### config.mk
export PLATFORM = ihp-sg13g2
export DESIGN_NAME = perf_counter_ctrl_flat
export DESIGN_NICKNAME = d
export VERILOG_FILES = /design/src/rtl/perf_counter_ctrl_if.sv /design/src/rtl/perf_counter_ctrl.sv /design/src/flat_wrapper.sv
export SDC_FILE = /design/constraint.sdc
export NUM_CORES = 1
export LEC_CHECK = 0
export BUFFER_PORTS_ARGS = -buffer_cell sg13g2_buf_2
export CAP_MARGIN = 20
export CELL_PAD_IN_SITES_DETAIL_PLACEMENT = 1
export CELL_PAD_IN_SITES_GLOBAL_PLACEMENT = 1
export CORE_AREA = 18 18 126 129
export DETAILED_ROUTE_END_ITERATION = 12
export DIE_AREA = 0 0 144 147
export MAX_ROUTING_LAYER = Metal4
export PLACE_DENSITY = 0.88
export SETUP_SLACK_MARGIN = 0.4
export SYNTH_ARGS = -nofsm -noshare
export SYNTH_HDL_FRONTEND = slang
export SYNTH_SLANG_ARGS = --single-unit
### constraint.sdc
create_clock -name clk -period 1.46 [get_ports clk]
set_clock_uncertainty 0.05 [all_clocks]
set_input_delay 0.073 -clock clk [delete_from_list [all_inputs] [get_ports clk]]
set_output_delay 0.073 -clock clk [all_outputs]
set_load 0.03 [all_outputs]
### src/rtl/perf_counter_ctrl_if.sv
// perf_counter_ctrl_if: 16-bit request/response memory bus with read/write strobes.
// Signals:
//   address     16  byte address
//   read        1   read request, held until resp
//   write       1   write request, held until resp
//   wdata       16  write data
//   byte_enable 2   byte enables
//   resp        1   completion pulse
//   rdata       16  read data, valid with resp
// Modports: master issues requests, slave answers them.
interface perf_counter_ctrl_if;
    logic [15:0] address;
    logic        read;
    logic        write;
    logic [15:0] wdata;
    logic [1:0]  byte_enable;
    logic        resp;
    logic [15:0] rdata;
    modport master (
        output address, read, write, wdata, byte_enable,
        input  resp, rdata
    );
    modport slave (
        input  address, read, write, wdata, byte_enable,
        output resp, rdata
    );
endinterface

### src/rtl/perf_counter_ctrl.sv
// perf_counter_ctrl: routes CPU data accesses to the performance-counter bank or the D-cache.
// Ports:
//   clk, reset    clock and synchronous active-high reset
//   mem (slave)   CPU data-memory bus
//   dc (master)   D-cache bus, driven straight from mem for non-local addresses
//   ctr_address   byte address presented to the counter bank, 16'hFFFF when idle
//   ctr_clear     clear strobe for the counter at ctr_address
//   ctr_rdata     counter read data, combinational from ctr_address
//   count_enable  global counting gate, reset to 1
// Optional macro PERF_CLEAR_ALL_EN: a control write with wdata[1]=1 clears every counter.
module perf_counter_ctrl #(
    parameter int          NUM_COUNTERS = 12,
    parameter logic [15:0] CTRL_ADDR    = 16'hFFE6
) (
    input  logic                       clk,
    input  logic                       reset,
    perf_counter_ctrl_if.slave         mem,
    perf_counter_ctrl_if.master        dc,
    output logic [15:0]                ctr_address,
    output logic                       ctr_clear,
    input  logic [15:0]                ctr_rdata,
    output logic                       count_enable
);
    localparam logic [15:0] WIN_BASE = 16'(32'h10000 - 2 * NUM_COUNTERS);
    typedef enum logic [1:0] {IDLE, ACCESS, RESP, CLR_ALL} state_t;
    state_t      state, state_n;
    logic [15:0] addr_q, rdata_q;
    logic [1:0]  be_q;
    logic        write_q, win_q, ctl_q, ce_q;
    logic        win, ctl, hit, accept;
`ifdef PERF_CLEAR_ALL_EN
    localparam int CW = $clog2(NUM_COUNTERS);
    logic [CW-1:0] clr_idx;
    logic          clr_all_q;
`endif
    assign win    = mem.address >= WIN_BASE;
    assign ctl    = mem.address[15:1] == CTRL_ADDR[15:1];
    assign hit    = win | ctl;
    assign accept = state == IDLE && hit && (mem.read || mem.write);
    always_ff @(posedge clk) begin
        if (reset) begin
            state        <= IDLE;
            rdata_q      <= '0;
            count_enable <= 1'b1;
        end else begin
            state <= state_n;
            if (accept) begin
                addr_q  <= mem.address;
                be_q    <= mem.byte_enable;
                write_q <= mem.write;
                win_q   <= win;
                ctl_q   <= ctl;
                ce_q    <= mem.wdata[0];
`ifdef PERF_CLEAR_ALL_EN
                clr_all_q <= mem.wdata[1];
`endif
            end
            if (state == ACCESS) begin
                rdata_q <= write_q ? '0 : win_q ? ctr_rdata : {15'b0, count_enable};
                if (write_q && ctl_q && be_q[0])
                    count_enable <= ce_q;
            end
`ifdef PERF_CLEAR_ALL_EN
            clr_idx <= state == CLR_ALL ? clr_idx + 1'b1 : '0;
`endif
        end
    end
    always_comb begin
        state_n        = state;
        ctr_address    = 16'hFFFF;
        ctr_clear      = 1'b0;
        mem.resp       = 1'b0;
        mem.rdata      = rdata_q;
        dc.address     = mem.address;
        dc.wdata       = mem.wdata;
        dc.byte_enable = mem.byte_enable;
        dc.read        = 1'b0;
        dc.write       = 1'b0;
        case (state)
            IDLE: begin
                if (!hit) begin
                    dc.read   = mem.read;
                    dc.write  = mem.write;
                    mem.resp  = dc.resp;
                    mem.rdata = dc.rdata;
                end
                state_n = accept ? ACCESS : IDLE;
            end
            ACCESS: begin
                ctr_address = addr_q;
                ctr_clear   = write_q && win_q && |be_q;
`ifdef PERF_CLEAR_ALL_EN
                state_n = write_q && ctl_q && be_q[0] && clr_all_q ? CLR_ALL : RESP;
`else
                state_n = RESP;
`endif
            end
            RESP: begin
                mem.resp = 1'b1;
                state_n  = IDLE;
            end
            default: begin
`ifdef PERF_CLEAR_ALL_EN
                // Walk the bank from the top word downward, one counter per cycle.
                ctr_address = 16'hFFFE - (16'(clr_idx) << 1);
                ctr_clear   = 1'b1;
                state_n     = clr_idx == CW'(NUM_COUNTERS - 1) ? RESP : CLR_ALL;
`else
                state_n = IDLE;
`endif
            end
        endcase
        // Reset suppresses any strobe or response from an access in flight.
        if (reset) begin
            ctr_clear = 1'b0;
            mem.resp  = 1'b0;
        end
    end
endmodule

### src/flat_wrapper.sv
// flat-port wrapper written by rule: the top's interface ports become plain ports
module perf_counter_ctrl_flat 
#(
    parameter int          NUM_COUNTERS = 12,
    parameter logic [15:0] CTRL_ADDR    = 16'hFFE6
)
  (clk, reset, ctr_address, ctr_clear, ctr_rdata, count_enable, mem_address, mem_read, mem_write, mem_wdata, mem_byte_enable, mem_resp, mem_rdata, dc_address, dc_read, dc_write, dc_wdata, dc_byte_enable, dc_resp, dc_rdata);
  perf_counter_ctrl_if mem_i ();
  perf_counter_ctrl_if dc_i ();
  input  logic clk;
  input  logic reset;
  output logic [15:0] ctr_address;
  output logic ctr_clear;
  input  logic [15:0] ctr_rdata;
  output logic count_enable;
  input wire logic [$bits(mem_i.address)-1:0] mem_address;
  input wire logic [$bits(mem_i.read)-1:0] mem_read;
  input wire logic [$bits(mem_i.write)-1:0] mem_write;
  input wire logic [$bits(mem_i.wdata)-1:0] mem_wdata;
  input wire logic [$bits(mem_i.byte_enable)-1:0] mem_byte_enable;
  output wire logic [$bits(mem_i.resp)-1:0] mem_resp;
  output wire logic [$bits(mem_i.rdata)-1:0] mem_rdata;
  output wire logic [$bits(dc_i.address)-1:0] dc_address;
  output wire logic [$bits(dc_i.read)-1:0] dc_read;
  output wire logic [$bits(dc_i.write)-1:0] dc_write;
  output wire logic [$bits(dc_i.wdata)-1:0] dc_wdata;
  output wire logic [$bits(dc_i.byte_enable)-1:0] dc_byte_enable;
  input wire logic [$bits(dc_i.resp)-1:0] dc_resp;
  input wire logic [$bits(dc_i.rdata)-1:0] dc_rdata;
  assign mem_i.address = mem_address;
  assign mem_i.read = mem_read;
  assign mem_i.write = mem_write;
  assign mem_i.wdata = mem_wdata;
  assign mem_i.byte_enable = mem_byte_enable;
  assign mem_resp = mem_i.resp;
  assign mem_rdata = mem_i.rdata;
  assign dc_address = dc_i.address;
  assign dc_read = dc_i.read;
  assign dc_write = dc_i.write;
  assign dc_wdata = dc_i.wdata;
  assign dc_byte_enable = dc_i.byte_enable;
  assign dc_i.resp = dc_resp;
  assign dc_i.rdata = dc_rdata;
  perf_counter_ctrl #(.NUM_COUNTERS(NUM_COUNTERS), .CTRL_ADDR(CTRL_ADDR)) u_core (.clk(clk), .reset(reset), .mem(mem_i), .dc(dc_i), .ctr_address(ctr_address), .ctr_clear(ctr_clear), .ctr_rdata(ctr_rdata), .count_enable(count_enable));
endmodule
==> key figures, run 1 <==
Timing
  – WHS: roughly 0.015 ns
  – Slew at the pin closest to its max-slew limit: 0.166 ns
  – Pins over their fanout limit: 0
  – Crit path time final: 1.21 ns
  – Endpoints failing setup: 0
  – Final Hold Fails: 0
  – Unrepaired setup endpoints after global routing: yes
  – Max Freq: 824 MHz
  – Final period utilization: 0.831
  – Relative slew slack: 0.934
  – Setup TNS Final: 0 ns
  – Slew Viols, Final: 0

Route
  – Post-DRT Antenna Nets: 0
  – Vias per cell: 5.05
  – Vias: 1,934
  – TritonRoute pass-1 iters: 4
  – Total Routed Length: 10,500 um
  – DRC Markers: 0
  – Wirelength per Cell: 27.4 um
  – Violation count after the first detailed-route iteration: 120

Power and ir drop
  – Pleak: 0.378 uW
  – VDD IR max: 6.58 mV
  – PD cells: ~380 nW/um2
  – Total power: 2260 uW

Place
  – Placer Congestion: 0.743
  – Port bufs: 111
  – Placed Instances: roughly 330
  – Dpl hpwl: 7860 um

Hold path
  – Hold depth: 2
  – Class of the worst hold path: input port to flop

Worst setup path
  – CP endpoint kind: output port
  – CP Depth: 6
  – Required @ worst endpoint: 1.34 ns
  – CP max stage delay: 0.20 ns
  – CP Launch Type: flop
  – Kind of critical path: flop to output port
  – R2R cell count: 8
  – Cell family with most CP delay: buffers and inverters
  – Crit path max-delay cell type: dfrbpq_2
  – WP data arrival: ~1.1 ns
  – Most Frequent Cell on Critical Path: buf_8
  – Worst-path fanout max: 8
  – Crit path buffers/inverters: 3
  – Crit-path cells: or2_1 > a21oi_2 > buf_8 > buf_16 > mux2_1 > buf_8

Yosys
  – Syn Area/Cell: between 15 and 20 um2
  – Area of the mapped netlist: 3750 um2
  – Yosys warns: 1
  – Cell count after synthesis: 210
  – #FFs+latches synth: between 40 and 50
  – Sequential-to-total area share from yosys stat: 0.535
  – Cell variety after synth: 20

Final layout
  – Multi-input logic area: roughly 1400 um2
  – Share of cells above drive strength 1: 0.381
  – Nets: around 450
  – Fill cell count: 797
  – Cell Count, Final, Fillers Out: 383
  – Most frequent cells in the layout: buf_2 (85), buf_4 (43), tiehi (41), dfrbpq_1 (40), mux2_1 (28)
  – N_diodes: 0
  – Sequential Area: between 2000 and 2500 um2
  – Area growth syn-to-layout: 57.3%
  – Final core occ: 0.501
  – Most common cell after layout, fill and taps aside: buf_2

Clock network
  – Worst skew pair latency: 0.23 ns
  – Root Driver: buf_4
  – CTS Sinks: 41
  – CTS Buffer Depth: 2
  – CTS Buf Count: 9
  – Clock transition at path regs: approximately 0.04 ns
  – CTS tree: done
  – H-tree depth reported by CTS: 3

Global routing
  – Gr usage total: 0.0943
  – Grt ovf: 0
  – Largest net degree at the start of global routing: 9
  – Initial antenna violation count: 0
  – First-pass GRT wire length: ~16,000 um
  – Vias in the first global route: 2,161

Floorplanning
  – Full die area: 21,200 um2
  – Die width: 144 um
  – Row cnt: 29
  – Initial Utilization: 0.318
  – DIE HEIGHT: 147 um
  – Core area: 11,800 um2
  – # Taps: 0
  – # IOs: approximately 140

Flow run
  – Number of max-cap violations: 0

Status
  – Status: completed
==> cells in the mapped netlist (all sizes together) <==
| cell | instances | area share |
|---|---|---|
| inv | 2 | 0.0029 |
| o21ai | 2 | 0.0048 |
| and2 | 4 | 0.0097 |
| dfrbpq | 41 | 0.54 |
| and4 | 4 | 0.015 |
| nand2 | 2 | 0.0039 |
| buf | 45 | 0.093 |
| a22oi | 16 | 0.046 |
| and3 | 2 | 0.0068 |
| tiehi | 1 | 0.0019 |
| nor3 | 3 | 0.0092 |
| mux2 | 28 | 0.14 |
| or2 | 21 | 0.051 |
| nand4 | 1 | 0.0029 |
| nand3 | 3 | 0.0073 |
| nand2b | 12 | 0.029 |
| a21oi | 2 | 0.0048 |
| nor2 | 21 | 0.041 |
==> power by group <==
group	internal [uW]	switching, uW
logic	129	120
clock network	241	258
registers	1510	1.59
total	1880	379
==> repair_timing <==
item	4_1_cts	5_1_grt
resized for setup	62	16
endpoints found under the setup margin	71	74
pin swaps	5	4
hold endpoints to repair	23	0
setup buffers	10	3
hold buffers	22	0
==> metal layers <==
layer   GRT usage  share of wire  wire, um  vias to the layer above
Metal1          -              -         -                     1011
Metal2      0.182           0.58      6040                      889
Metal3     0.0990           0.41      4340                       34
Metal5          -              0         0                        -
Metal4          0          0.011       120                        0
==> worst paths after layout <==
check	slack [ns]	to	start
max reg2reg	0.26	u_core.addr_q[2]$_DFFE_PP_	u_core.state[1]$_SDFF_PP0_
max	0.25	mem_rdata[6]	u_core.state[1]$_SDFF_PP0_
min	0.02	u_core.addr_q[3]$_DFFE_PP_	mem_address[3]
min reg2reg	0.23	u_core.addr_q[13]$_DFFE_PP_	u_core.addr_q[13]$_DFFE_PP_
==> flip-flops by register name, summed over array words and instances, names as in the netlist <==
name	cells
u_core.addr_q	16
u_core.rdata_q	16
u_core.be_q	2
u_core.state	2
u_core.ce_q	1
u_core.count_enable	1
u_core.ctl_q	1
u_core.win_q	1
u_core.write_q	1
==> final cells by class <==
cell class | instances | share of cell area
clock buffers | 9 | 0.0221
clock inverters | 7 | 0.00646
inverters | 2 | 0.00184
multi-input cells | 121 | 0.237
flip-flops and latches | 41 | 0.341
tie cells | 41 | 0.0504
repair buffers | 162 | 0.342
==> metrics by stage <==
step	instance area [um2]	setup slack, ns
after floorplan	4040	0.441
after global placement	4820	0.169
after detailed placement	4820	0.129
after CTS	5760	0.257
after global routing	5900	0.174
final	5900	0.247
==> cells by family after synthesis <==
logic type	share of synthesized area
compound gates	0.0559
simple gates	0.176
mux	0.135
buf+inv	0.0958
flops	0.535
other cells	0.00193
Power figures use the tool's default switching activity.
==> run 2, diff against run 1 <==
==> constraint.sdc (replaced) <==
create_clock -name clk -period 1.2 [get_ports clk]
set_clock_uncertainty 0.05 [all_clocks]
set_input_delay 0.06 -clock clk [delete_from_list [all_inputs] [get_ports clk]]
set_output_delay 0.06 -clock clk [all_outputs]
set_load 0.03 [all_outputs]
==> run 2 against run 1 <==
Net effect:
- the run now ends with setup timing unresolved
- total power is 24% higher
- routed wire length is 7.8% higher
- die area unchanged
- via count is 0.67% lower
- core utilization grew 5.8 points
- final cell count up 3.4%
- sequential cell count is the same
- design area increased by 12%
- critical endpoint is now mem_rdata[4]
- clock-buffer cell count stayed put
- first-iteration DRC count is 34% lower
- register-to-register slack lost 0.23 ns
- clock power rose by 24%
==> key figures, run 2 (synthesized netlist as in run 1, its figures left out) <==
Global routing
  – First-pass GRT wire length: 17,200 um (was 15,700 um)
  – Largest net degree at the start of global routing: 9 (unchanged)
  – Grt ovf: 0 (unchanged)
  – Vias in the first global route: 2,198 (was 2,161)
  – Gr usage total: 0.103 (was 0.0943)
  – Initial antenna violation count: 0 (unchanged)

Floorplanning
  – Core area: 11,800 um2 (unchanged)
  – Die width: 144 um (unchanged)
  – # Taps: 0 (unchanged)
  – Initial Utilization: 0.318 (unchanged)
  – Row cnt: 29 (unchanged)
  – # IOs: 142 (unchanged)
  – Full die area: 21,200 um2 (unchanged)
  – DIE HEIGHT: 147 um (unchanged)

Clock network
  – CTS Sinks: 41 (unchanged)
  – H-tree depth reported by CTS: 3 (unchanged)
  – Clock transition at path regs: 0.05 ns (was 0.04 ns)
  – CTS Buf Count: 9 (unchanged)
  – CTS tree: done (unchanged)
  – Worst skew pair latency: 0.23 ns (about the same)
  – Root Driver: buf_4 (unchanged)
  – CTS Buffer Depth: 2 (unchanged)

Final layout
  – Fill cell count: 758 (was 797)
  – Most common cell after layout, fill and taps aside: buf_2 (unchanged)
  – Area growth syn-to-layout: 75.4% (was 57.3%)
  – Largest registers: u_core.addr_q (16), u_core.rdata_q (16) (unchanged)
  – Most frequent cells in the layout: buf_2 (81), buf_8 (48), tiehi (41), dfrbpq_1 (39), dlygate4sd3_1 (26) (was buf_2 (85), buf_4 (43), tiehi (41), dfrbpq_1 (40), mux2_1 (28))
  – Nets: 462 (was 449)
  – Share of cells above drive strength 1: 0.439 (was 0.381)
  – N_diodes: 0 (unchanged)

Route
  – Post-DRT Antenna Nets: 0 (unchanged)
  – Wirelength per Cell: 28.6 um (was 27.4 um)
  – DRC Markers: 0 (unchanged)
  – Vias per cell: 4.85 (was 5.05)
  – TritonRoute pass-1 iters: 4 (unchanged)
  – Violation count after the first detailed-route iteration: 79 (was 120)
  – Total Routed Length: 11,300 um (was 10,500 um)
  – Vias: 1,921 (was 1,934)

Place
  – Dpl hpwl: 7740 um (was 7860 um)
  – Port bufs: 111 (unchanged)
  – Placer Congestion: 0.762 (was 0.743)

Power and ir drop
  – Sw power: 484 uW (was 379 uW)
  – PD cells: 427 nW/um2 (was 383 nW/um2)
  – Comb power frac: 0.124 (was 0.110)
  – Clock network power share: 0.220 (was 0.221)
  – VDD IR max: 5.33 mV (was 6.58 mV)
  – Sequential Power Share: 0.656 (was 0.670)
  – Pleak: 0.351 uW (was 0.378 uW)
  – Sw frac: 0.172 (was 0.168)
  – Pint: 2330 uW (was 1880 uW)

Timing
  – Slew at the pin closest to its max-slew limit: 0.193 ns (was 0.166 ns)
  – Setup TNS Final: -0.000511 ns (was 0 ns)
  – Crit path time final: 1.20 ns
  – Final Hold Fails: 0 (unchanged)
  – Slew Viols, Final: 0 (unchanged)
  – Unrepaired setup endpoints after global routing: yes (unchanged)
  – Max Freq: 833 MHz
  – Final period utilization: 1.00
  – Pins over their fanout limit: 0 (unchanged)
  – Endpoints failing setup: 1 (was 0)
  – Final worst slack: -0.000511 ns (was 0.247 ns)
  – Relative slew slack: 0.923 (was 0.934)
  – WHS: 0.0700 ns (was 0.0150 ns)

Flow run
  – Number of max-cap violations: 0 (unchanged)

Worst setup path
  – Required @ worst endpoint: 1.09 ns (was 1.34 ns)
  – Kind of critical path: flop to output port (unchanged)
  – Crit path max-delay cell type: dfrbpq_2 (unchanged)
  – WP data arrival: 1.09 ns (about the same)
  – CP endpoint kind: output port (unchanged)
  – Most Frequent Cell on Critical Path: buf_8 (unchanged)
  – Worst-path fanout max: 6 (was 8)
  – CP max stage delay: 0.19 ns (was 0.20 ns)
  – Crit-path cells: or2_1 > a21oi_2 > buf_8 > buf_2 > mux2_2 > buf_8 (was or2_1 > a21oi_2 > buf_8 > buf_16 > mux2_1 > buf_8)
  – CP Launch Type: flop (unchanged)

Status
  – Status: finished with violations (was completed)
  – Failing checks: setup timing

Hold path
  – Class of the worst hold path: input port to output port (was input port to flop)
-- run 2: path summary, 6_finish.rpt --
kind	from	endpoint	slack, ns	depth (start not counted)
worst min-delay path	mem_wdata[2]	dc_wdata[2]	0.07	0
worst min register to register	u_core.addr_q[5]$_DFFE_PP_	u_core.addr_q[5]$_DFFE_PP_	0.24	1
worst max-delay path	u_core.state[0]$_SDFF_PP0_	mem_rdata[4]	-0.0005	6
worst max register to register	u_core.state[0]$_SDFF_PP0_	u_core.rdata_q[2]$_SDFFE_PP0P_	0.03	8
-- run 2: through the flow --
step / worst slack [ns] / instances / power [uW] / cell area (um2) / util
finish: -0.000511 / 396 / 2810 / 6580 / 0.558
global route: -0.0789 / 396 / 2900 / 6580 / 0.558
CTS: -0.0106 / 393 / 2810 / 6460 / 0.548
detailed placement: 0.0507 / 336 / 2100 / 4940 / 0.419
global placement: 0.0980 / 336 / 2100 / 4940 / 0.419
floorplan: 0.239 / 250 / 2030 / 4110 / -
-- run 2: final cells by class --
class / count / area (um2) / share of cell area
tie: 41 / 298 / 0.0452
inverter: 2 / 10.9 / 0.00165
sequential: 41 / 2010 / 0.306
timing repair buffer: 175 / 2650 / 0.402
clock inverter: 7 / 38.1 / 0.00579
multi-input combinational: 121 / 1440 / 0.219
clock buffer: 9 / 131 / 0.0198
-- run 2: timing repair --
| action | 4_1_cts | 5_1_grt |
|---|---|---|
| setup buffers | 15 | 3 |
| resized for setup | 108 | 15 |
| hold buffers | 26 | 0 |
| endpoints found under the setup margin | 76 | 77 |
| pin swaps | 7 | 4 |
| hold endpoints to repair | 26 | 0 |
-- run 2: routing by layer --
metal | track usage | part of all wire | vias to the layer above | routed length [um]
Metal5 | - | 0 | - | 0
Metal4 | 0.000222 | 0.0060 | 0 | 68
Metal3 | 0.0961 | 0.38 | 12 | 4270
Metal2 | 0.217 | 0.62 | 872 | 6980
Metal1 | - | - | 1037 | -
-- run 2: power by group through the flow --
stage	registers [uW]	clock network (uW)	logic [uW]
floorplan	1870	0	163
global placement	1870	0	231
detailed placement	1870	0	237
CTS	1840	632	334
global route	1840	691	371
finish	1840	618	349
-- run 2: worst max-delay path: cells and delay by family, from the launching register on --
kind	cells	cell delay [ns]
buffers and inverters	3	0.28
AO/OA/AOI/OAI	1	0.08
flip-flops	1	0.19
multiplexers	1	0.19
AND/OR/NAND/NOR	1	0.12
